Note: the PDK is modified. The flow below ran on IHP SG13G2 with a modified .lib file, in which the cells' delays, pin capacitances and power were randomly rescaled. The results are therefore not those of the original IHP SG13G2. The other PDK files (.lef, .gds, wire RC) are unchanged.

[src/rtl/multicycle_ctrl_pkg.sv]
// Shared definitions for the LEGv8 multi-cycle sequencer.
// Holds the state encoding, instruction classes, ALUOp codes and the opcode
// constants and masks used by the class decoder.
package multicycle_ctrl_pkg;

    // Debug-visible encoding: FETCH=0 DECODE=1 EXEC=2 MEM=3 WB=4 HALT=5
    typedef enum logic [2:0] {
        ST_FETCH  = 3'd0,
        ST_DECODE = 3'd1,
        ST_EXEC   = 3'd2,
        ST_MEM    = 3'd3,
        ST_WB     = 3'd4,
        ST_HALT   = 3'd5
    } state_t;

    // ILLEGAL is the all-zero code so a cleared class register means "nothing decoded"
    typedef enum logic [2:0] {
        CL_ILLEGAL = 3'd0,
        CL_RTYPE   = 3'd1,
        CL_LDUR    = 3'd2,
        CL_STUR    = 3'd3,
        CL_CBZ     = 3'd4,
        CL_B       = 3'd5
    } op_class_t;

    localparam logic [1:0] ALUOP_ADD   = 2'b00;
    localparam logic [1:0] ALUOP_PASSB = 2'b01;
    localparam logic [1:0] ALUOP_RTYPE = 2'b10;

    localparam logic [10:0] OP_ADD  = 11'b10001011000;
    localparam logic [10:0] OP_SUB  = 11'b11001011000;
    localparam logic [10:0] OP_AND  = 11'b10001010000;
    localparam logic [10:0] OP_ORR  = 11'b10101010000;
    localparam logic [10:0] OP_LDUR = 11'b11111000010;
    localparam logic [10:0] OP_STUR = 11'b11111000000;

    // CBZ and B carry immediate bits inside instruction[31:21]; compare only the fixed part
    localparam logic [10:0] OP_CBZ_PAT  = 11'b10110100000;
    localparam logic [10:0] OP_CBZ_MASK = 11'b11111111000;
    localparam logic [10:0] OP_B_PAT    = 11'b00010100000;
    localparam logic [10:0] OP_B_MASK   = 11'b11111100000;

endpackage

[src/rtl/multicycle_ctrl_opclass.sv]
// Combinational opcode-to-class decoder.
// Ports: opcode (instruction[31:21]) in, op_class out; anything unrecognised is ILLEGAL.
module multicycle_ctrl_opclass
    import multicycle_ctrl_pkg::*;
(
    input  logic [10:0] opcode,
    output op_class_t   op_class
);

    // Exact matches first, then the masked branch formats
    always_comb begin
        op_class = CL_ILLEGAL;
        if ((opcode == OP_ADD) || (opcode == OP_SUB) ||
            (opcode == OP_AND) || (opcode == OP_ORR)) begin
            op_class = CL_RTYPE;
        end else if (opcode == OP_LDUR) begin
            op_class = CL_LDUR;
        end else if (opcode == OP_STUR) begin
            op_class = CL_STUR;
        end else if ((opcode & OP_CBZ_MASK) == OP_CBZ_PAT) begin
            op_class = CL_CBZ;
        end else if ((opcode & OP_B_MASK) == OP_B_PAT) begin
            op_class = CL_B;
        end else begin
            op_class = CL_ILLEGAL;
        end
    end

endmodule

[src/rtl/multicycle_ctrl.sv]
// LEGv8 multi-cycle control sequencer.
// Steps each instruction through FETCH/DECODE/EXEC/MEM/WB, waits on the
// instruction and data memory ready handshakes with a timeout, counts retired
// instructions and halts (sticky) on an illegal opcode or a memory timeout.
// Ports:
//   clock, reset_n (synchronous, active-low), run (FETCH gate), opcode, zero,
//   imem_ready, dmem_ready                      -- inputs
//   ir_write, pc_write, en_jump, reg2loc, alusrc, memtoreg, regwrite,
//   readmem_en, writemem_en, aluop              -- datapath controls
//   state, retire, retired_cnt, halted, illegal, bus_err -- status
module multicycle_ctrl
    import multicycle_ctrl_pkg::*;
#(
    parameter int CNT_W   = 32,
    parameter int TMO_CYC = 16
) (
    input  logic             clock,
    input  logic             reset_n,
    input  logic             run,
    input  logic [10:0]      opcode,
    input  logic             zero,
    input  logic             imem_ready,
    input  logic             dmem_ready,
    output logic             ir_write,
    output logic             pc_write,
    output logic             en_jump,
    output logic             reg2loc,
    output logic             alusrc,
    output logic             memtoreg,
    output logic             regwrite,
    output logic             readmem_en,
    output logic             writemem_en,
    output logic [1:0]       aluop,
    output logic [2:0]       state,
    output logic             retire,
    output logic [CNT_W-1:0] retired_cnt,
    output logic             halted,
    output logic             illegal,
    output logic             bus_err
);

    localparam int TMO_W = $clog2(TMO_CYC + 1);

    state_t           state_r;
    op_class_t        class_r;
    op_class_t        class_s;
    logic [TMO_W-1:0] tmo_cnt_r;
    logic [CNT_W-1:0] retired_cnt_r;
    logic             halted_r;
    logic             illegal_r;
    logic             bus_err_r;
    logic             tmo_last_s;

    multicycle_ctrl_opclass u_opclass (
        .opcode   (opcode),
        .op_class (class_s)
    );

    // The current wait cycle is the last one allowed; a ready in this cycle still wins
    assign tmo_last_s = (tmo_cnt_r == TMO_W'(TMO_CYC - 1));

    // Sequencer: state, class latch, wait timeout, retire counter and sticky halt causes
    always_ff @(posedge clock) begin
        if (!reset_n) begin
            state_r       <= ST_FETCH;
            class_r       <= CL_ILLEGAL;
            tmo_cnt_r     <= '0;
            retired_cnt_r <= '0;
            halted_r      <= 1'b0;
            illegal_r     <= 1'b0;
            bus_err_r     <= 1'b0;
        end else begin
            if (retire) begin
                retired_cnt_r <= retired_cnt_r + CNT_W'(1);
            end else begin
                retired_cnt_r <= retired_cnt_r;
            end

            case (state_r)
                ST_FETCH: begin
                    if (!run) begin
                        tmo_cnt_r <= '0;
                    end else if (imem_ready) begin
                        tmo_cnt_r <= '0;
                        state_r   <= ST_DECODE;
                    end else if (tmo_last_s) begin
                        tmo_cnt_r <= '0;
                        bus_err_r <= 1'b1;
                        halted_r  <= 1'b1;
                        state_r   <= ST_HALT;
                    end else begin
                        tmo_cnt_r <= tmo_cnt_r + TMO_W'(1);
                    end
                end
                ST_DECODE: begin
                    class_r   <= class_s;
                    tmo_cnt_r <= '0;
                    if (class_s == CL_ILLEGAL) begin
                        illegal_r <= 1'b1;
                        halted_r  <= 1'b1;
                        state_r   <= ST_HALT;
                    end else begin
                        state_r   <= ST_EXEC;
                    end
                end
                ST_EXEC: begin
                    case (class_r)
                        CL_RTYPE:        state_r <= ST_WB;
                        CL_LDUR, CL_STUR: state_r <= ST_MEM;
                        CL_CBZ, CL_B:    state_r <= ST_FETCH;
                        default: begin
                            illegal_r <= 1'b1;
                            halted_r  <= 1'b1;
                            state_r   <= ST_HALT;
                        end
                    endcase
                end
                ST_MEM: begin
                    if (dmem_ready) begin
                        tmo_cnt_r <= '0;
                        state_r   <= (class_r == CL_LDUR) ? ST_WB : ST_FETCH;
                    end else if (tmo_last_s) begin
                        tmo_cnt_r <= '0;
                        bus_err_r <= 1'b1;
                        halted_r  <= 1'b1;
                        state_r   <= ST_HALT;
                    end else begin
                        tmo_cnt_r <= tmo_cnt_r + TMO_W'(1);
                    end
                end
                ST_WB: begin
                    state_r <= ST_FETCH;
                end
                ST_HALT: begin
                    state_r <= ST_HALT;
                end
                default: begin
                    // Unreachable encodings park the controller rather than resume execution
                    halted_r <= 1'b1;
                    state_r  <= ST_HALT;
                end
            endcase
        end
    end

    // Datapath controls decoded from registered state and class only; the
    // handshake/flag inputs gate single strobes but opcode never reaches them
    always_comb begin
        ir_write    = 1'b0;
        pc_write    = 1'b0;
        en_jump     = 1'b0;
        reg2loc     = 1'b0;
        alusrc      = 1'b0;
        memtoreg    = 1'b0;
        regwrite    = 1'b0;
        readmem_en  = 1'b0;
        writemem_en = 1'b0;
        aluop       = ALUOP_ADD;
        retire      = 1'b0;
        case (state_r)
            ST_FETCH: begin
                ir_write = run & imem_ready;
            end
            ST_EXEC: begin
                reg2loc  = (class_r == CL_STUR) || (class_r == CL_CBZ);
                alusrc   = (class_r == CL_LDUR) || (class_r == CL_STUR);
                case (class_r)
                    CL_RTYPE: aluop = ALUOP_RTYPE;
                    CL_CBZ:   aluop = ALUOP_PASSB;
                    default:  aluop = ALUOP_ADD;
                endcase
                pc_write = (class_r == CL_CBZ) || (class_r == CL_B);
                retire   = (class_r == CL_CBZ) || (class_r == CL_B);
                en_jump  = (class_r == CL_B) || ((class_r == CL_CBZ) && zero);
            end
            ST_MEM: begin
                readmem_en  = (class_r == CL_LDUR);
                writemem_en = (class_r == CL_STUR);
                pc_write    = (class_r == CL_STUR) && dmem_ready;
                retire      = (class_r == CL_STUR) && dmem_ready;
            end
            ST_WB: begin
                regwrite = 1'b1;
                memtoreg = (class_r == CL_LDUR);
                pc_write = 1'b1;
                retire   = 1'b1;
            end
            default: begin
                aluop = ALUOP_ADD;
            end
        endcase
    end

    assign state       = state_r;
    assign retired_cnt = retired_cnt_r;
    assign halted      = halted_r;
    assign illegal     = illegal_r;
    assign bus_err     = bus_err_r;

endmodule

[config.mk]
export PLATFORM = ihp-sg13g2
export DESIGN_NAME = multicycle_ctrl
export DESIGN_NICKNAME = d
export VERILOG_FILES = /design/src/rtl/multicycle_ctrl_pkg.sv /design/src/rtl/multicycle_ctrl_opclass.sv /design/src/rtl/multicycle_ctrl.sv
export SDC_FILE = /design/constraint.sdc
export NUM_CORES = 1
export LEC_CHECK = 0
export ABC_AREA = 1
export BUFFER_PORTS_ARGS = -buffer_cell sg13g2_buf_4
export CORE_ASPECT_RATIO = 1.1
export CORE_UTILIZATION = 49
export DETAILED_ROUTE_END_ITERATION = 8
export LIB_FILES = /design/modified/sg13g2_stdcell_typ_1p20V_25C.lib
export PLACE_DENSITY = 0.8
export RECOVER_POWER = 100
export SYNTH_ARGS = -nofsm -noshare
export SYNTH_HDL_FRONTEND = slang
export SYNTH_SLANG_ARGS = --single-unit
[constraint.sdc]
create_clock -name clock -period 1.8 [get_ports clock]
set_input_delay 0.27 -clock clock [delete_from_list [all_inputs] [get_ports clock]]
set_output_delay 0.27 -clock clock [all_outputs]
set_load 0.05 [all_outputs]
[ihp-sg13g2_excerpts/config.mk]
# Some lines of ihp-sg13g2/config.mk
# A value set with ?= is a default, which the design's own settings replace.
export DONT_USE_CELLS += \
sg13g2_lgcp_1 \
sg13g2_sighold \
sg13g2_slgcp_1 \
sg13g2_dfrbp_2
export MIN_ROUTING_LAYER    ?= Metal2
export MAX_ROUTING_LAYER    ?= Metal5
[ihp-sg13g2_excerpts/tech.lef]
# Some lines of ihp-sg13g2/lef/sg13g2_tech.lef
LAYER Metal1
  TYPE ROUTING ;
  DIRECTION HORIZONTAL ;
  PITCH 0.42 ;
  WIDTH 0.16 ;
END Metal1
LAYER Metal2
  TYPE ROUTING ;
  DIRECTION VERTICAL ;
  PITCH 0.48 ;
  WIDTH 0.20 ;
END Metal2
LAYER Metal3
  TYPE ROUTING ;
  DIRECTION HORIZONTAL ;
  PITCH 0.42 ;
  WIDTH 0.20 ;
END Metal3
LAYER Metal4
  TYPE ROUTING ;
  DIRECTION VERTICAL ;
  PITCH 0.48 ;
  WIDTH 0.20 ;
END Metal4
LAYER Metal5
  TYPE ROUTING ;
  DIRECTION HORIZONTAL ;
  PITCH 0.42 ;
  WIDTH 0.20 ;
END Metal5
# Some lines of ihp-sg13g2/lef/sg13g2_stdcell.lef
SITE CoreSite
  CLASS CORE ;
  SIZE 0.48 BY 3.78 ;
END CoreSite
[ihp-sg13g2_excerpts/setRC.tcl]
# Some lines of ihp-sg13g2/setRC.tcl
# kohm/um and pF/um, for estimates until the routed wires are extracted.
set_layer_rc -layer Metal2 -resistance 2.53519E-03 -capacitance 1.69121E-04
set_layer_rc -layer Metal3 -resistance 1.54329E-03 -capacitance 1.82832E-04
set_layer_rc -layer Metal4 -resistance 6.31424E-04 -capacitance 1.66454E-04
set_layer_rc -layer Metal5 -resistance 6.84051E-04 -capacitance 8.57431E-05
set_wire_rc -signal -resistance 2.07259E-03 -capacitance 1.73072E-04
set_wire_rc -clock -resistance 2.48603E-03 -capacitance 1.44812E-04
[ihp-sg13g2_excerpts/modified/cells.lib]
/* modified .lib: these are not the original PDK's values */
/* An excerpt, not the whole library; the values are the modified ones that the flow read. It holds,
   for a selection of cell families, the type with the most total area after synthesis of run 1.
   Some cells of the worst setup path after synthesis of run 1 are included. Some of that path's
   arcs have their delay table, with only the index points near the path's slews and loads. Further
   tables are examples, with their first few index points only. Everything else is left out. */
/* /design/modified/sg13g2_stdcell_typ_1p20V_25C.lib (modified) */
library (sg13g2_stdcell_typ_1p20V_25C) {
  delay_model : table_lookup;
  capacitive_load_unit (1,pf);
  leakage_power_unit : "1pW";
  time_unit : "1ns";
  voltage_unit : "1V";
  nom_voltage : 1.2;
  power_lut_template (POWER_7x7ds1) {
    variable_1 : input_transition_time;
    variable_2 : total_output_net_capacitance;
  }
  lu_table_template (TIMING_DELAY_7x7ds1) {
    variable_1 : input_net_transition;
    variable_2 : total_output_net_capacitance;
  }
  power_lut_template (passive_POWER_7x1ds1) {
    variable_1 : input_transition_time;
  }
  cell (sg13g2_a21oi_1) {
    area : 9.072;
    cell_leakage_power : 50.3699;
    pin (Y) {
      direction : "output";
      function : "!((A1*A2)+B1)";
      timing () {
        related_pin : "A1";
        timing_sense : negative_unate;
        timing_type : combinational;
        cell_rise (TIMING_DELAY_7x7ds1) {
          index_1 ("0.0186, 0.0966");
          index_2 ("0.001, 0.0234, 0.039");
          values ( \
            "0.0492557, 0.187638, 0.282173", \
            "0.0762802, 0.22172, 0.3167" \
          );
        }
      }
    }
    pin (A1) {
      direction : "input";
      capacitance : 0.00421949;
      rise_capacitance : 0.00418029;
      fall_capacitance : 0.00425869;
    }
    pin (A2) {
      direction : "input";
      capacitance : 0.00426929;
      rise_capacitance : 0.00433415;
      fall_capacitance : 0.00420442;
    }
    pin (B1) {
      direction : "input";
      capacitance : 0.00402961;
      rise_capacitance : 0.00412832;
      fall_capacitance : 0.00393091;
    }
  }
  cell (sg13g2_and3_1) {
    area : 12.7008;
    cell_leakage_power : 73.331;
    pin (X) {
      direction : "output";
      function : "(A*B*C)";
      timing () {
        related_pin : "A";
        timing_sense : positive_unate;
        timing_type : combinational;
        cell_rise (TIMING_DELAY_7x7ds1) {
          index_1 ("0.0186, 0.0966");
          index_2 ("0.001, 0.0234");
          values ( \
            "0.0683243, 0.125786", \
            "0.092492, 0.150342" \
          );
        }
      }
    }
    pin (A) {
      direction : "input";
      capacitance : 0.00377822;
      rise_capacitance : 0.00376761;
      fall_capacitance : 0.00378882;
    }
    pin (B) {
      direction : "input";
      capacitance : 0.00374647;
      rise_capacitance : 0.00380923;
      fall_capacitance : 0.00368371;
    }
    pin (C) {
      direction : "input";
      capacitance : 0.0037585;
      rise_capacitance : 0.00383915;
      fall_capacitance : 0.00367784;
    }
  }
  cell (sg13g2_buf_1) {
    area : 7.2576;
    cell_leakage_power : 43.0236;
    pin (X) {
      direction : "output";
      function : "A";
      timing () {
        related_pin : "A";
        timing_sense : positive_unate;
        timing_type : combinational;
        cell_rise (TIMING_DELAY_7x7ds1) {
          index_1 ("0.0186, 0.0966, 0.174");
          index_2 ("0.001, 0.0234, 0.039");
          values ( \
            "0.0332996, 0.0772611, 0.106457", \
            "0.0555928, 0.0999828, 0.129226", \
            "0.069538, 0.114422, 0.14361" \
          );
        }
      }
    }
    pin (A) {
      direction : "input";
      capacitance : 0.00307821;
      rise_capacitance : 0.00311811;
      fall_capacitance : 0.00303831;
    }
  }
  cell (sg13g2_dfrbpq_1) {
    area : 48.9888;
    cell_leakage_power : 290.994;
    pin (Q) {
      direction : "output";
      function : "IQ";
      timing () {
        related_pin : "CLK";
        timing_sense : non_unate;
        timing_type : rising_edge;
        cell_rise (TIMING_DELAY_7x7ds1) {
          index_1 ("0.0186, 0.0966, 0.174");
          index_2 ("0.039, 0.0648, 0.108");
          values ( \
            "0.201303, 0.255924, 0.346776", \
            "0.230382, 0.284731, 0.375643", \
            "0.24979, 0.304131, 0.395015" \
          );
        }
      }
    }
    pin (CLK) {
      direction : "input";
      capacitance : 0.00365598;
      rise_capacitance : 0.00391954;
      fall_capacitance : 0.00334848;
      internal_power () {
        rise_power (passive_POWER_7x1ds1) {
          index_1 ("0.0186, 0.0966, 0.174");
          values ( \
            "0.00872697, 0.0084218, 0.00844265" \
          );
        }
      }
    }
    pin (D) {
      direction : "input";
      capacitance : 0.0018739;
      rise_capacitance : 0.00186058;
      fall_capacitance : 0.00188723;
    }
    pin (RESET_B) {
      direction : "input";
      capacitance : 0.00671439;
      rise_capacitance : 0.0067275;
      fall_capacitance : 0.00670346;
    }
    ff (IQ,IQN) {
      clear : "RESET_B'";
      clocked_on : "CLK";
      next_state : "D";
    }
  }
  cell (sg13g2_inv_1) {
    area : 5.4432;
    cell_leakage_power : 32.7617;
    pin (Y) {
      direction : "output";
      function : "!(A)";
      timing () {
        related_pin : "A";
        timing_sense : negative_unate;
        timing_type : combinational;
        cell_rise (TIMING_DELAY_7x7ds1) {
          index_1 ("0.0186, 0.0966");
          index_2 ("0.001, 0.0234");
          values ( \
            "0.0213873, 0.0882928", \
            "0.0414267, 0.132474" \
          );
        }
      }
      internal_power () {
        related_pin : "A";
        rise_power (POWER_7x7ds1) {
          index_1 ("0.0186, 0.0966");
          index_2 ("0.001, 0.0234");
          values ( \
            "0.00124506, 0.00160107", \
            "0.00124469, 0.0014029" \
          );
        }
      }
    }
    pin (A) {
      direction : "input";
      capacitance : 0.00384238;
      rise_capacitance : 0.00391173;
      fall_capacitance : 0.00377305;
    }
  }
  cell (sg13g2_nand2_1) {
    area : 7.2576;
    cell_leakage_power : 36.5605;
    pin (Y) {
      direction : "output";
      function : "!(A*B)";
      timing () {
        related_pin : "A";
        timing_sense : negative_unate;
        timing_type : combinational;
        cell_fall (TIMING_DELAY_7x7ds1) {
          index_1 ("0.174, 0.3294");
          index_2 ("0.001, 0.0234, 0.039");
          values ( \
            "0.0552491, 0.169006, 0.22696", \
            "0.0700006, 0.21601, 0.283997" \
          );
        }
      }
      internal_power () {
        related_pin : "B";
        rise_power (POWER_7x7ds1) {
          index_1 ("0.0186, 0.0966, 0.174");
          index_2 ("0.001, 0.0234");
          values ( \
            "0.00113171, 0.00121731", \
            "0.0010432, 0.00113833", \
            "0.0011107, 0.00110255" \
          );
        }
      }
    }
    pin (A) {
      direction : "input";
      capacitance : 0.00305909;
      rise_capacitance : 0.0031033;
      fall_capacitance : 0.00301487;
    }
    pin (B) {
      direction : "input";
      capacitance : 0.00315681;
      rise_capacitance : 0.00328179;
      fall_capacitance : 0.00303181;
    }
  }
  cell (sg13g2_nand3_1) {
    area : 9.072;
    pin (Y) {
      direction : "output";
      function : "!(A*B*C)";
      timing () {
        related_pin : "A";
        timing_sense : negative_unate;
        timing_type : combinational;
        cell_fall (TIMING_DELAY_7x7ds1) {
          index_1 ("0.0186, 0.0966, 0.174");
          index_2 ("0.001, 0.0234");
          values ( \
            "0.0369009, 0.151404", \
            "0.0583133, 0.182348", \
            "0.0719319, 0.211956" \
          );
        }
      }
      timing () {
        related_pin : "C";
        timing_sense : negative_unate;
        timing_type : combinational;
        cell_fall (TIMING_DELAY_7x7ds1) {
          index_1 ("0.0966, 0.174, 0.3294");
          index_2 ("0.001, 0.0234");
          values ( \
            "0.06963, 0.187961", \
            "0.0839068, 0.210154", \
            "0.103529, 0.24816" \
          );
        }
      }
    }
    pin (A) {
      direction : "input";
      capacitance : 0.00305256;
      rise_capacitance : 0.00309068;
      fall_capacitance : 0.00301443;
    }
    pin (B) {
      direction : "input";
      capacitance : 0.00319006;
      rise_capacitance : 0.0033018;
      fall_capacitance : 0.00307831;
    }
    pin (C) {
      direction : "input";
      capacitance : 0.00315792;
      rise_capacitance : 0.00328627;
      fall_capacitance : 0.00302958;
    }
  }
  cell (sg13g2_nand4_1) {
    area : 10.8864;
    pin (Y) {
      direction : "output";
      function : "!(A*B*C*D)";
      timing () {
        related_pin : "A";
        timing_sense : negative_unate;
        timing_type : combinational;
        cell_fall (TIMING_DELAY_7x7ds1) {
          index_1 ("0.0966, 0.174");
          index_2 ("0.001, 0.0234");
          values ( \
            "0.0699584, 0.226381", \
            "0.0854305, 0.254306" \
          );
        }
      }
    }
    pin (A) {
      direction : "input";
      capacitance : 0.00304329;
      rise_capacitance : 0.00307662;
      fall_capacitance : 0.00300995;
    }
    pin (B) {
      direction : "input";
      capacitance : 0.00319096;
      rise_capacitance : 0.0032934;
      fall_capacitance : 0.00308851;
    }
    pin (C) {
      direction : "input";
      capacitance : 0.00321081;
      rise_capacitance : 0.00332673;
      fall_capacitance : 0.0030949;
    }
    pin (D) {
      direction : "input";
      capacitance : 0.0031793;
      rise_capacitance : 0.00330855;
      fall_capacitance : 0.00305007;
    }
  }
  cell (sg13g2_nor2_1) {
    area : 7.2576;
    cell_leakage_power : 53.071;
    pin (Y) {
      direction : "output";
      function : "!(A+B)";
    }
    pin (A) {
      direction : "input";
      capacitance : 0.00419614;
      rise_capacitance : 0.00415681;
      fall_capacitance : 0.00423547;
    }
    pin (B) {
      direction : "input";
      capacitance : 0.0040283;
      rise_capacitance : 0.00413002;
      fall_capacitance : 0.00392657;
    }
  }
  cell (sg13g2_nor2b_2) {
    area : 12.7008;
    pin (Y) {
      direction : "output";
      function : "!(A+!B_N)";
      timing () {
        related_pin : "A";
        timing_sense : negative_unate;
        timing_type : combinational;
        cell_rise (TIMING_DELAY_7x7ds1) {
          index_1 ("0.0966, 0.174");
          index_2 ("0.001, 0.0468, 0.078");
          values ( \
            "0.0451487, 0.177974, 0.25745", \
            "0.0542988, 0.207523, 0.288133" \
          );
        }
      }
    }
    pin (A) {
      direction : "input";
      capacitance : 0.00782688;
      rise_capacitance : 0.00804261;
      fall_capacitance : 0.00761116;
    }
    pin (B_N) {
      direction : "input";
      capacitance : 0.00369905;
      rise_capacitance : 0.00376053;
      fall_capacitance : 0.00363757;
    }
  }
  cell (sg13g2_nor3_2) {
    area : 16.3296;
    pin (Y) {
      direction : "output";
      function : "!(A+B+C)";
      timing () {
        related_pin : "C";
        timing_sense : negative_unate;
        timing_type : combinational;
        cell_rise (TIMING_DELAY_7x7ds1) {
          index_1 ("0.0966, 0.174, 0.3294, 0.6408");
          index_2 ("0.001, 0.0468");
          values ( \
            "0.0611841, 0.248898", \
            "0.0737362, 0.275834", \
            "0.0909814, 0.328071", \
            "0.115903, 0.413519" \
          );
        }
      }
    }
    pin (A) {
      direction : "input";
      capacitance : 0.00794837;
      rise_capacitance : 0.0078576;
      fall_capacitance : 0.00803915;
    }
    pin (B) {
      direction : "input";
      capacitance : 0.00793748;
      rise_capacitance : 0.00793521;
      fall_capacitance : 0.00793975;
    }
    pin (C) {
      direction : "input";
      capacitance : 0.00768915;
      rise_capacitance : 0.00792555;
      fall_capacitance : 0.00745275;
    }
  }
  cell (sg13g2_o21ai_1) {
    area : 9.072;
    cell_leakage_power : 91.1808;
    pin (Y) {
      direction : "output";
      function : "!((A1+A2)*B1)";
      timing () {
        related_pin : "A1";
        timing_sense : negative_unate;
        timing_type : combinational;
        cell_rise (TIMING_DELAY_7x7ds1) {
          index_1 ("0.0186, 0.0966");
          index_2 ("0.001, 0.0234, 0.039");
          values ( \
            "0.0775361, 0.259407, 0.383941", \
            "0.110604, 0.296997, 0.42186" \
          );
        }
      }
    }
    pin (A1) {
      direction : "input";
      capacitance : 0.00340527;
      rise_capacitance : 0.00349882;
      fall_capacitance : 0.00331171;
    }
    pin (A2) {
      direction : "input";
      capacitance : 0.00337401;
      rise_capacitance : 0.00356282;
      fall_capacitance : 0.0031852;
    }
    pin (B1) {
      direction : "input";
      capacitance : 0.00324173;
      rise_capacitance : 0.00333262;
      fall_capacitance : 0.00315084;
    }
  }
  cell (sg13g2_or2_1) {
    area : 9.072;
    cell_leakage_power : 80.4265;
    pin (X) {
      direction : "output";
      function : "(A+B)";
      timing () {
        related_pin : "A";
        timing_sense : positive_unate;
        timing_type : combinational;
        cell_rise (TIMING_DELAY_7x7ds1) {
          index_1 ("0.0186, 0.0966");
          index_2 ("0.001, 0.0234, 0.039");
          values ( \
            "0.0597487, 0.129681, 0.17572", \
            "0.0991422, 0.16963, 0.215725" \
          );
        }
      }
    }
    pin (A) {
      direction : "input";
      capacitance : 0.00338219;
      rise_capacitance : 0.00336924;
      fall_capacitance : 0.00339512;
    }
    pin (B) {
      direction : "input";
      capacitance : 0.00314705;
      rise_capacitance : 0.00321808;
      fall_capacitance : 0.00307602;
    }
  }
  cell (sg13g2_tiehi) {
    area : 7.2576;
    cell_leakage_power : 38.9043;
    pin (L_HI) {
      direction : "output";
      function : "1";
    }
  }
}
# results with the modified .lib
; ---- Word level (Yosys, flattened, before mapping)
; Index checks and enable logic that the tools add are counted.
[op_classes]
bitwise_logic = 2
eq_ne = 24
mux = 42
reduce_logical = 21
addsub = 2
[op_table]
columns = operator, count
row1 = $eq 11x11->1 const B, 6
row2 = $mux 3, 11
row3 = $add 32x1->32 const B, 1
row4 = $mux 5, 4
row5 = $mux 1, 18
row6 = $pmux 3 s5, 1
row7 = $pmux 5 s3, 1
row8 = $eq 3x2->1 const B, 4
row9 = $eq 3x3->1 const B, 4
row10 = $ne 2x2->1 const B, 5
row11 = $pmux 3 s3, 1
row12 = $eq 8x8->1 const B, 1
row13 = $logic_or 1x1->1, 7
row14 = $eq 3x1->1 const B, 2
row15 = $eq 6x3->1 const B, 1
row16 = $logic_not 3->1, 2
row17 = $reduce_and 6->1, 1
row18 = $reduce_or 2->1, 3
row19 = $add 5x1->5 const B, 1
row20 = $eq 5x4->1 const B, 1
row21 = $pmux 1 s5, 1
row22 = $reduce_or 5->1, 1
row23 = $pmux 1 s2, 2
row24 = $pmux 2 s2, 1
row25 = 9 further kinds, 11
[word_totals]
register_bits = 46

; ---- Longest topological paths before layout
; Gate-level depths: netlist of run 1.
[depth]
word_depth = 9
mapped_depth = 18
ltp_nobuf = 18

; ---- By module
; Synthesis of run 1 repeated with hierarchy kept, for this count alone.
[hier_totals]
cells_unflattened = 360
hier_area_um2 = 4712.0
[modules_own_cells]
columns = module, instances, seq_area_each_um2, area_per_inst_um2, cells_per_inst
row1 = multicycle_ctrl, 1, 2253.5, 4432.5, 326
row2 = multicycle_ctrl_opclass, 1, 0.0, 279.4, 34

; ---- Least setup slack after synthesis of run 1
; OpenSTA, ideal clock, no wires.
[synth_path]
kind = register -> register
from = register state_r[0] (netlist: state[0])
to = register retired_cnt_r[31] (netlist: retired_cnt[31])
path_slack_ns = -0.394
setup_time_ns = 0.091
path_buffers = 0
t_arrival_ns = 2.103
stages_incl_launch_ff = 14
synth_period_minus_slack_ns = 2.194
cell_sequence = dfrbpq_1 > nand3_1 > nor2_2 > nand2_1 > nand2_2 > nand4_1 > nor3_2 > nand4_1 > nor3_2 > nand4_1 > nor2b_2 > nand3_1 > nand2b_1 > nor2b_1
[synth_between]
elab_chain_len = 2
[synth_lines]
columns = element, line
row1 = start: declaration, multicycle_ctrl.sv:44  ; state_t state_r;
row2 = start signal: assignment, multicycle_ctrl.sv:121  ; state_r <= (class_r == CL_LDUR) ? ST_WB : ST_FETCH;
row3 = $eq 3x3->1 or $eq 3x2->1 (tied branches), -
row4 = $pmux 1 s3 *, -
row5 = net pc_write, multicycle_ctrl.sv:25  ; output logic pc_write,
row6 = end signal: assignment, multicycle_ctrl.sv:74  ; retired_cnt_r <= retired_cnt_r + CNT_W'(1);
row7 = end signal: assignment, multicycle_ctrl.sv:76  ; retired_cnt_r <= retired_cnt_r;
row8 = end: declaration, multicycle_ctrl.sv:48  ; logic [CNT_W-1:0] retired_cnt_r;
; The timed path passes the listed nets; every way through them passes the cells marked *.
; A chain may end at the register's enable or synchronous reset.

; ---- Final worst setup path of run 1
[layout_path]
from = register retired_cnt_r[4] (netlist: retired_cnt[4])
to = register retired_cnt_r[30] (netlist: retired_cnt[30])
[layout_between]
elab_chain_len = 1
[layout_lines]
columns = element, line
row1 = $add 32x1->32, multicycle_ctrl.sv:74
; Every way passes these cells.

; ---- The excerpt's cells in the synthesized netlist of run 1
[synth_cells_by_type]
columns = cell_type, count, total_area_um2
row1 = dfrbpq_1, 46, 2253.5
row2 = inv_1, 81, 440.9
row3 = nand2_1, 46, 333.8
row4 = nor2_1, 43, 312.1
row5 = nand3_1, 32, 290.3
row6 = a21oi_1, 18, 163.3
row7 = o21ai_1, 10, 90.7
row8 = nand4_1, 8, 87.1
row9 = and3_1, 5, 63.5
row10 = nor3_2, 2, 32.7
row11 = buf_1, 4, 29.0
row12 = or2_1, 3, 27.2
row13 = nor2b_2, 1, 12.7
row14 = tiehi, 1, 7.3
row15 = other types (11), 54, 537.1
row16 = total, 354, 4681.2

; ---- Slew, load and delay along the worst setup path after synthesis of run 1
; OpenSTA, ideal clock, no wires.
[synth_path_start]
kind = register -> register
launch_clk_at_ns = 0.0000
[synth_path_arcs]
columns = cell_type, arc, edge_in_out, in_slew_ns, load_pF, cell_delay_ns
row1 = dfrbpq_1, CLK -> Q, rise -> rise, 0.0000, 0.0880, 0.2979
row2 = nand3_1, C -> Y, rise -> fall, 0.2752, 0.0200, 0.2140
row3 = nor2_2, A -> Y, fall -> rise, 0.1711, 0.0531, 0.2204
row4 = nand2_1, A -> Y, rise -> fall, 0.2108, 0.0058, 0.0848
row5 = nand2_2, B -> Y, fall -> rise, 0.0648, 0.0704, 0.1255
row6 = nand4_1, A -> Y, rise -> fall, 0.1326, 0.0216, 0.2265
row7 = nor3_2, C -> Y, fall -> rise, 0.2285, 0.0145, 0.1428
row8 = nand4_1, A -> Y, rise -> fall, 0.1342, 0.0188, 0.2069
row9 = nor3_2, C -> Y, fall -> rise, 0.2080, 0.0112, 0.1240
row10 = nand4_1, A -> Y, rise -> fall, 0.1151, 0.0114, 0.1475
row11 = nor2b_2, A -> Y, fall -> rise, 0.1454, 0.0173, 0.1029
row12 = nand3_1, A -> Y, rise -> fall, 0.0936, 0.0068, 0.0893
row13 = nand2b_1, B -> Y, fall -> rise, 0.0846, 0.0032, 0.0470
row14 = nor2b_1, B_N -> Y, rise -> rise, 0.0343, 0.0019, 0.0737
[synth_path_end]
t_arrival_ns = 2.1031
required_time_ns = 1.7087
path_slack_ns = -0.3944

# results with the modified .lib
==> metrics.md, run 1 <==
| Metric | Value |
|---|---|
| Status | complete, no violations |
| Area growth syn-to-layout | 30.2% |
| Fin. max-slew vios | 0 |
| Setup-failing EPs final | 0 |
| CP Launch Type | flip-flop |
| Final wirelength | 9300 microns |
| Crit Path Class | reg2reg |
| Most common cell after layout, fill and taps aside | inv_1 |
| Via density | 5.03 |
| Most frequent CP cell | nand4_1 |
| Root Driver | buf_4 |
| Die Span Y | 138 microns |
| Nets | 515 |
| Diode count | 0 |
| Yosys warning count | 1 |
| Initial DRC count | 124 |
| DR WL Metal4 | 284 microns |
| Max_cap viols | 0 |
| Largest net degree at the start of global routing | 9 |
| Yosys top cell area share | 48.1% |
| Seq/Total Area, Yosys | 48.1% |
| PortBufs | 66 |
| Placeable Area | 0.00910 sq mm |
| Crit-path cells | inv_1 -> nor2_1 -> nand3_1 -> nor2_1 -> nand4_1 -> buf_2 -> nor3_2 -> nand4_1 -> buf_1 -> nor3_2 -> nand4_1 -> nor2b_2 -> buf_1 -> nand2_1 -> nand2b_1 -> and3_1 |
| Yosys cell types | 25 |
| Max Fclk | 595 MHz |
| Worst VDD drop | 6.52 mV |
| Area leader, netlist | dfrbpq_1 |
| Clock-pin transition on the worst setup and hold timing paths | 0.04 ns |
| Routed len/inst | 18.5 microns |
| Clock period minus worst slack | 1.68 ns |
| H-tree levels | 3 |
| Clk sink count | 46 |
| First-pass GRT wire length | 14900 microns |
| Worst-Skew Late Latency | 0.16 ns |
| Leakage | 132 nW |
| Routability Congestion | 0.538 |
| Worst path slowest cell | nand4_1 |
| Commonest cells after routing, fill and taps aside | inv_1, buf_1, tiehi, nand2_1, dfrbpq_1 |
| Cell count after synthesis | 354 |
| 1st-pass router iterations | 4 |
| Remaining Overflow, GRT | 0 |
| Power Total | 0.00175 W |
| Placed Area | 0.00603 sq mm |
| Slew @ Worst Pin | 0.284 ns |
| Number of global-route vias before repair | 2494 |
| Max Buffers Root-to-Sink | 2 |
| Gr usage total | 7.47% |
| Finished Cell Area | 0.00609 sq mm |
| Post-route ant nets | 0 |
| Syn Area/Cell | 13.2 sq um |
| Metal3 wire length | 3960 microns |
| Fin crit share | 93.4% |
| CTS Buf Count | 9 |
| WL Metal2 | 5050 microns |
| Synthesized cell area | 0.00468 sq mm |
| Multi-input combinational cell area | 0.00196 sq mm |
| PD cells | 287 mW/mm^2 |
| Post-DP HPWL | 7480 microns |
| CTS tree | done |
| Worst Path Required | 1.87 ns |
| Worst hold path class | reg2reg |
| Detailed-route via count | 2532 |
| Tap cells | 0 |
| Headroom to the max-slew limit | 88.7% |
| Max Fanout on Critical Path | 4 |
| # rows | 26 |
| Share of cells above drive strength 1 | 12.1% |
| Clk_skew | 0.00575 ns |
| Top post-synthesis cells by area | dfrbpq_1, inv_1, nand2_1, nor2_1, nand3_1 |
| DRC viols | 0 |
| Starting Density | 51.4% |
| Critical path arrival | 1.76 ns |
| Pins over their fanout limit | 0 |
| DIE AREA | 0.0176 sq mm |
| Fin. Hold Viols | 0 |
| FF/Latch Area | 0.00226 sq mm |
| Initial antenna violation count | 0 |
| Die width | 128 microns |
| Ports | 67 |
| Fillers | 472 |
| CP peak stage delay | 0.17 ns |
| Yosys reg bits | 46 |
| CP endpoint kind | flip-flop |
area by class of cell:
cell class / instances / area share [%]
clock buffer: 14 / 2.74
clock inverter: 2 / 0.179
inverter: 83 / 7.74
multi-input combinational: 220 / 32.1
sequential: 46 / 37.1
tie: 46 / 5.48
timing repair buffer: 92 / 14.7
power breakdown:
part	internal, W	switching [W]
sequential	0.00112	0.0000196
combinational	0.0000447	0.000140
clock	0.000135	0.000291
total	0.00130	0.000451
final timing paths:
| path | cells after the start | end | startpoint | slack, ns |
|---|---|---|---|---|
| worst max-delay path | 16 | retired_cnt[30]$_SDFFE_PN0P_ | retired_cnt[4]$_SDFFE_PN0P_ | 0.12 |
| worst min-delay path | 2 | tmo_cnt_r[4]$_SDFFE_PN0P_ | tmo_cnt_r[4]$_SDFFE_PN0P_ | 0.25 |
| worst max register to register | 16 | retired_cnt[30]$_SDFFE_PN0P_ | retired_cnt[4]$_SDFFE_PN0P_ | 0.12 |
| worst min register to register | 2 | tmo_cnt_r[4]$_SDFFE_PN0P_ | tmo_cnt_r[4]$_SDFFE_PN0P_ | 0.25 |
repair_timing:
| action | 4_1_cts | 5_1_grt |
|---|---|---|
| setup buffers | 2 | 14 |
| setup endpoints to repair | 1 | 7 |
| resized for setup | 0 | 6 |
| pin swaps | 3 | 8 |
| hold buffers | 0 | 0 |
critical path, delay by kind of cell (launching register included):
| family | cells | cell delay [ns] |
|---|---|---|
| buf+inv | 4 | 0.30 |
| simple gates | 12 | 1.15 |
| flops | 1 | 0.16 |
cell families (layout without fill, tap and decap cells):
kind of cell,after synthesis,count (layout),share of synthesized area (%)
simple gates,189,189,34.8
compound gates,31,31,6.24
other cells,1,46,0.155
flops,46,46,48.1
buf+inv,87,191,10.7
registers in the layout, indices dropped and copies added (netlist names):
signal and cells:
tmo_cnt_r 5, bus_err 1, class_r 3, halted 1
illegal 1, state 3, retired_cnt 32
per-layer routing:
layer / track usage, % / up-vias / share of wire, %
Metal1: - / 1392 / -
Metal2: 19.0 / 1087 / 54
Metal3: 11.3 / 53 / 43
Metal4: 0.361 / 0 / 3.1
Metal5: 0 / - / 0
cell usage after synthesis:
| master | count |
|---|---|
| and2_1 | 1 |
| buf_1 | 4 |
| and3_1 | 5 |
| nand3_1 | 32 |
| nor3_1 | 18 |
| nor2_1 | 43 |
| nand2_2 | 1 |
| inv_8 | 1 |
| nor2b_2 | 1 |
| nand4_1 | 8 |
| nor2b_1 | 5 |
| nor4_1 | 3 |
| or2_1 | 3 |
| nand3b_1 | 4 |
| inv_4 | 1 |
| o21ai_1 | 10 |
| a21oi_1 | 18 |
| inv_1 | 81 |
| a21o_1 | 3 |
| dfrbpq_1 | 46 |
| tiehi | 1 |
| nor2_2 | 2 |
| nand2_1 | 46 |
| nor3_2 | 2 |
| nand2b_1 | 15 |
per-stage QoR:
step	TNS (ns)	util, %	instances	hold slack (ns)	setup slack [ns]
6_report	0	66.9	503	0.249	0.118
5_1_grt	-0.0669	66.9	503	0.264	-0.0267
4_1_cts	0	68.3	489	0.250	0.0322
3_5_place_dp	-0.0197	66.2	471	0.242	-0.0197
3_3_place_gp	0	66.2	471	0.227	0.0749
2_1_floorplan	-1.44	-	399	0.215	-0.273
(Power assumes the default switching activity.)
==> run 2: changes to the inputs <==
--- a/config.mk
+++ b/config.mk
@@ -7,7 +7,7 @@
 export LEC_CHECK = 0
 export ABC_AREA = 1
 export BUFFER_PORTS_ARGS = -buffer_cell sg13g2_buf_4
-export CORE_ASPECT_RATIO = 1.1
+export CORE_MARGIN = 22
 export CORE_UTILIZATION = 49
 export DETAILED_ROUTE_END_ITERATION = 8
 export LIB_FILES = /design/modified/sg13g2_stdcell_typ_1p20V_25C.lib
# results with the modified .lib
==> run 2 against run 1 <==
Register-to-register slack worse by 0.02 ns; via count decreased by 1.1%; setup slack worse by 0.018 ns; core utilization decreased by 0.22 points; maximum frequency decreased by 1.0%; largest cell class unchanged.
==> metrics.md, run 2 (synthesis results as in run 1) <==
| Metric | Value |
|---|---|
| Post-DP HPWL | 7790 microns (+4.1%) |
| Via density | 5.00 (-0.75%) |
| WL Metal2 | 5340 microns (+5.7%) |
| First-pass GRT wire length | 14800 microns (-0.72%) |
| Fin. Hold Viols | 0 (unchanged) |
| Largest net degree at the start of global routing | 9 (unchanged) |
| Routed len/inst | 19.0 microns (+2.9%) |
| Placeable Area | 0.00921 sq mm (+1.1%) |
| Fin. max-slew vios | 0 (unchanged) |
| Finished Cell Area | 0.00614 sq mm (+0.80%) |
| Area growth syn-to-layout | 31.2% |
| RSZ-0062 raised after global routing | yes |
| Diode count | 0 (unchanged) |
| H-tree levels | 3 (unchanged) |
| Crit Path Class | reg2reg |
| Leakage | 135 nW (+1.9%) |
| Final wirelength | 9540 microns (+2.5%) |
| CP peak stage delay | 0.18 ns (about the same) |
| Finished Core Util | 66.7% (-0.22 points) |
| CTS Buf Count | 9 (unchanged) |
| CTS tree | done |
| PD cells | 284 mW/mm^2 (-1.2%) |
| Max Fanout on Critical Path | 8 (+4) |
| Clock-pin transition on the worst setup and hold timing paths | 0.03 ns (about the same) |
| Headroom to the max-slew limit | 88.7% (about the same) |
| Worst path slowest cell | dfrbpq_2 |
| Number of global-route vias before repair | 2499 (+0.20%) |
| Share of cells above drive strength 1 | 14.0% (+1.8 points) |
| Slew @ Worst Pin | 0.284 ns (+0.000167 ns) |
| Setup-failing EPs final | 0 (unchanged) |
| Initial DRC count | 120 (-3.2%) |
| Clock period minus worst slack | 1.70 ns (+0.0178 ns) |
| CP endpoint kind | flip-flop |
| Fillers | 491 (+4.0%) |
| PortBufs | 66 (unchanged) |
| Root Driver | buf_4 |
| Largest register FFs | 32 (unchanged) |
| Status | complete, no violations |
| Remaining Overflow, GRT | 0 (unchanged) |
| Detailed-route via count | 2503 (-1.1%) |
| Clk sink count | 46 (unchanged) |
| Most frequent CP cell | nand3_1 |
| # rows | 25 (-3.8%) |
| Worst hold path class | reg2reg |
| Worst VDD drop | 3.91 mV (-40%) |
| Ports | 67 (unchanged) |
| Critical path arrival | 1.77 ns (about the same) |
| Max Fclk | 588 MHz (-1.0%) |
| Worst R2R Path Depth | 18 (+2) |
| Commonest cells after routing, fill and taps aside | inv_1, buf_1, buf_4, tiehi, nand2_1 |
| Most common cell after layout, fill and taps aside | inv_1 |
| DIE AREA | 0.0201 sq mm (+14%) |
| 1st-pass router iterations | 4 (unchanged) |
| Initial antenna violation count | 0 (unchanged) |
| DRC viols | 0 (unchanged) |
| Clk_skew | 0.00625 ns (+0.000494 ns) |
| Post-route ant nets | 0 (unchanged) |
| Placed cells | 471 (unchanged) |
| Routability Congestion | 0.516 (-4.2%) |
| Starting Density | 50.8% (-0.58 points) |
| Setup WS post-layout | 0.100 ns (-0.0178 ns) |
| Max_cap viols | 0 (unchanged) |
| Final Instance Count excl. Fillers | 501 (-0.40%) |
| Crit-path cells | inv_4 -> nand3_1 -> nor2_2 -> nand2_2 -> nand2_2 -> nand3_1 -> nand2b_2 -> nand2b_1 -> nand2b_2 -> nor2_2 -> nand3_1 -> nor2_2 -> nand2_2 -> nor2_1 -> inv_1 -> nand2b_1 -> nand3_1 -> inv_1 |
| Max Buffers Root-to-Sink | 2 (unchanged) |
| Fin crit share | 94.4% (+0.99 points) |
| Worst-Skew Late Latency | 0.16 ns (about the same) |
| DR WL Metal4 | 171 microns (-40%) |
| Die width | 142 microns (+11%) |
| Placed Area | 0.00603 sq mm (unchanged) |
| Gr usage total | 6.60% (-0.87 points) |
| Pins over their fanout limit | 0 (unchanged) |
| Metal3 wire length | 4020 microns (+1.5%) |
| Power Total | 0.00174 W (-0.36%) |
| Tap cells | 0 (unchanged) |
| Worst Path Required | 1.87 ns (about the same) |
| Hold Path Cell Cnt | 2 (unchanged) |
| Worst Setup Slack post-DPL | 0.0482 ns (+0.0680 ns) |
| CP Launch Type | flip-flop |
| Nets | 513 (-0.39%) |
| Die Span Y | 142 microns (+3.1%) |
==> run 2: per-layer routing <==
| metal | track usage [%] | share of wire, % | vias to the layer above |
|---|---|---|---|
| Metal3 | 10.1 | 42 | 35 |
| Metal4 | 0.0706 | 1.8 | 0 |
| Metal2 | 17.1 | 56 | 1082 |
| Metal1 | - | - | 1386 |
| Metal5 | 0 | 0 | - |
==> run 2: metrics by stage <==
step	TNS [ns]	hold slack, ns
CTS	0	0.239
floorplan	-1.44	0.215
detailed placement	0	0.230
global route	-0.0486	0.255
finish	0	0.233
global placement	0	0.226
==> run 2: path summary, 6_finish.rpt <==
check | startpoint | to | slack (ns)
worst min register to register | tmo_cnt_r[4]$_SDFFE_PN0P_ | tmo_cnt_r[4]$_SDFFE_PN0P_ | 0.23
worst max register to register | state[2]$_SDFFE_PN0P_ | retired_cnt[15]$_SDFFE_PN0P_ | 0.10
worst min-delay path | tmo_cnt_r[4]$_SDFFE_PN0P_ | tmo_cnt_r[4]$_SDFFE_PN0P_ | 0.23
worst max-delay path | state[2]$_SDFFE_PN0P_ | retired_cnt[15]$_SDFFE_PN0P_ | 0.10
==> run 2: what timing repair did <==
| item | in CTS | in global routing |
|---|---|---|
| setup buffers | 0 | 14 |
| hold buffers | 0 | 0 |
| endpoints found under the setup margin | 0 | 4 |
| resized for setup | 0 | 6 |
==> run 2: final cells by class <==
cell class	instances	area, sq um	share of cell area [%]
clock buffers	14	167	2.72
multi-input cells	220	1950	31.8
clock inverters	2	10.9	0.177
flip-flops and latches	46	2260	36.8
tie cells	46	334	5.44
inverters	83	470	7.65
repair buffers	90	945	15.4
==> run 2: power breakdown <==
| part | total, W | switching, W | internal [W] |
|---|---|---|---|
| clock network | 0.000421 | 0.000286 | 0.000135 |
| registers | 0.00114 | 0.0000194 | 0.00112 |
| logic | 0.000184 | 0.000139 | 0.0000444 |
| total | 0.00174 | 0.000445 | 0.00130 |
==> run 2: critical path: cells and delay by family (launching register included) <==
kind	cells	cell delay, ns
and+or+nand+nor	15	1.30
DFF	1	0.18
buffers and inverters	3	0.14
==> run 3: changes to the inputs <==
--- a/config.mk
+++ b/config.mk
@@ -10,9 +10,11 @@
 export CORE_MARGIN = 22
 export CORE_UTILIZATION = 49
 export DETAILED_ROUTE_END_ITERATION = 8
+export GPL_TIMING_DRIVEN = 0
 export LIB_FILES = /design/modified/sg13g2_stdcell_typ_1p20V_25C.lib
 export PLACE_DENSITY = 0.8
 export RECOVER_POWER = 100
+export SETUP_SLACK_MARGIN = 0.5
 export SYNTH_ARGS = -nofsm -noshare
 export SYNTH_HDL_FRONTEND = slang
 export SYNTH_SLANG_ARGS = --single-unit
# results with the modified .lib
==> run 3 against run 2 <==
Die area did not move; power grew 1.9%; design area up 11%; register-to-register slack is essentially flat; critical path depth is 7 higher; highest routed layer is now Metal5.
==> metrics.md, run 3 (synthesis results as in run 1) <==
| Metric | Value |
|---|---|
| Status | complete, no violations |
| PortBufs | 66 (unchanged) |
| Fin. Hold Viols | 0 (unchanged) |
| Number of hold buffers added after cts | 0 (unchanged) |
| Max Fanout on Critical Path | 3 (-5) |
| WHS | 0.247 ns (+0.0142 ns) |
| Via density | 5.14 (+2.8%) |
| Critical path arrival | 1.78 ns (about the same) |
| Slew @ Worst Pin | 0.280 ns (-0.00451 ns) |
| CTS Buf Count | 9 (unchanged) |
| Tap cells | 0 (unchanged) |
| Worst Path Required | 1.87 ns (about the same) |
| Diode count | 0 (unchanged) |
| Area growth syn-to-layout | 45.9% |
| Max_cap viols | 0 (unchanged) |
| Root Driver | buf_4 |
| Most frequent CP cell | buf_1 |
| RSZ-0062 raised after global routing | yes |
| Largest net degree at the start of global routing | 9 (unchanged) |
| CP endpoint kind | flip-flop |
| First-pass GRT wire length | 17000 microns (+15%) |
| Max Fclk | 587 MHz (-0.20%) |
| Headroom to the max-slew limit | 88.8% (+0.18 points) |
| Remaining Overflow, GRT | 0 (unchanged) |
| Worst path slowest cell | dfrbpq_1 |
| CP Launch Type | flip-flop |
| Post-route ant nets | 0 (unchanged) |
| CP peak stage delay | 0.21 ns (+0.03 ns) |
| PD cells | 260 mW/mm^2 (-8.4%) |
| Fin. max-slew vios | 0 (unchanged) |
| Gr usage total | 7.61% (+1.0 points) |
| Routed len/inst | 21.0 microns (+10%) |
| Worst Setup Slack post-DPL | -0.308 ns (-0.356 ns) |
| Setup WS post-layout | 0.0970 ns (-0.00339 ns) |
| Post-DP HPWL | 7530 microns (-3.3%) |
| Clock period minus worst slack | 1.70 ns (+0.00339 ns) |
| Fin crit share | 94.6% (+0.19 points) |
| Most common cell after layout, fill and taps aside | buf_1 |
| Nets | 585 (+14%) |
| Worst VDD drop | 3.05 mV (-22%) |
| Largest register FFs | 32 (unchanged) |
| Crit Path Class | reg2reg |
| Share of cells above drive strength 1 | 21.6% (+7.7 points) |
| Clk_skew | 0.00810 ns (+0.00185 ns) |
| H-tree levels | 3 (unchanged) |
| DRC viols | 0 (unchanged) |
| DIE AREA | 0.0201 sq mm (unchanged) |
| 1st-pass router iterations | 4 (unchanged) |
| # rows | 25 (unchanged) |
| Die Span Y | 142 microns (unchanged) |
| Commonest cells after routing, fill and taps aside | buf_1, inv_1, tiehi, dfrbpq_1, buf_4 |
| Setup-failing EPs final | 0 (unchanged) |
| Pins over their fanout limit | 0 (unchanged) |
| Leakage | 111 nW (-17%) |
| Clk sink count | 46 (unchanged) |
| Initial DRC count | 226 (+88%) |
| Die width | 142 microns (unchanged) |
| Ports | 67 (unchanged) |
| Starting Density | 50.8% (unchanged) |
| Initial antenna violation count | 0 (unchanged) |
| Final wirelength | 12000 microns (+26%) |
| CTS tree | done |
| Routability Congestion | 0.513 (-0.58%) |
| Post-Route Setup TNS | 0 ns (unchanged) |
| Detailed-route via count | 2944 (+18%) |
| Worst hold path class | reg2reg |
| Worst-Skew Late Latency | 0.16 ns (about the same) |
| Clock-pin transition on the worst setup and hold timing paths | 0.04 ns (about the same) |
| Max Buffers Root-to-Sink | 2 (unchanged) |
| Placeable Area | 0.00921 sq mm (unchanged) |
| Number of global-route vias before repair | 2711 (+8.5%) |
run 3: layout make-up:
type / instances / area (sq um)
buffer: 4 / 30.8
clock buffer: 14 / 167
clock inverter: 2 / 10.9
fill: 426 / 2380
inverter: 83 / 503
multi-input combinational: 220 / 2060
sequential: 46 / 2260
tie: 46 / 334
timing repair buffer: 158 / 1460
run 3: stage by stage:
step / instances / instance area, sq um / utilization (%) / total power (W)
final: 573 / 6830 / 74.1 / 0.00177
after floorplan: 399 / 5040 / - / 0.00127
after CTS: 550 / 6730 / 73.1 / 0.00176
after detailed placement: 468 / 6020 / 65.4 / 0.00133
after global placement: 465 / 6000 / 65.1 / 0.00133
after global routing: 573 / 6830 / 74.1 / 0.00183
run 3: worst paths after layout:
check | depth (start not counted) | from | to | slack, ns
min reg2reg | 2 | tmo_cnt_r[4]$_SDFFE_PN0P_ | tmo_cnt_r[4]$_SDFFE_PN0P_ | 0.25
max reg2reg | 25 | state[0]$_SDFFE_PN0P_ | retired_cnt[5]$_SDFFE_PN0P_ | 0.1
max | 25 | state[0]$_SDFFE_PN0P_ | retired_cnt[5]$_SDFFE_PN0P_ | 0.1
min | 2 | tmo_cnt_r[4]$_SDFFE_PN0P_ | tmo_cnt_r[4]$_SDFFE_PN0P_ | 0.25
run 3: report_power, final:
| group | internal [W] | switching, W |
|---|---|---|
| combinational | 0.0000529 | 0.000160 |
| sequential | 0.00112 | 0.0000160 |
| clock | 0.000135 | 0.000293 |
| total | 0.00131 | 0.000469 |
run 3: repair_timing:
| action | CTS | global route |
|---|---|---|
| setup endpoints to repair | 25 | 34 |
| resized for setup | 18 | 53 |
| setup buffers | 66 | 23 |
| pin swaps | 19 | 28 |
| endpoints found under the hold margin | 0 | 0 |
run 3: critical path, delay by kind of cell, from the launching register on:
kind,cells,cell delay (ns)
AND/OR/NAND/NOR,9,0.67
buffers and inverters,16,0.72
flip-flops,1,0.21
run 3: per-layer routing:
metal / vias up / global-route usage [%] / wire length [microns]
Metal1: 1534 / - / -
Metal4: 2 / 0.683 / 833
Metal3: 115 / 9.93 / 4300
Metal5: - / 0 / 36
Metal2: 1293 / 21.4 / 6860
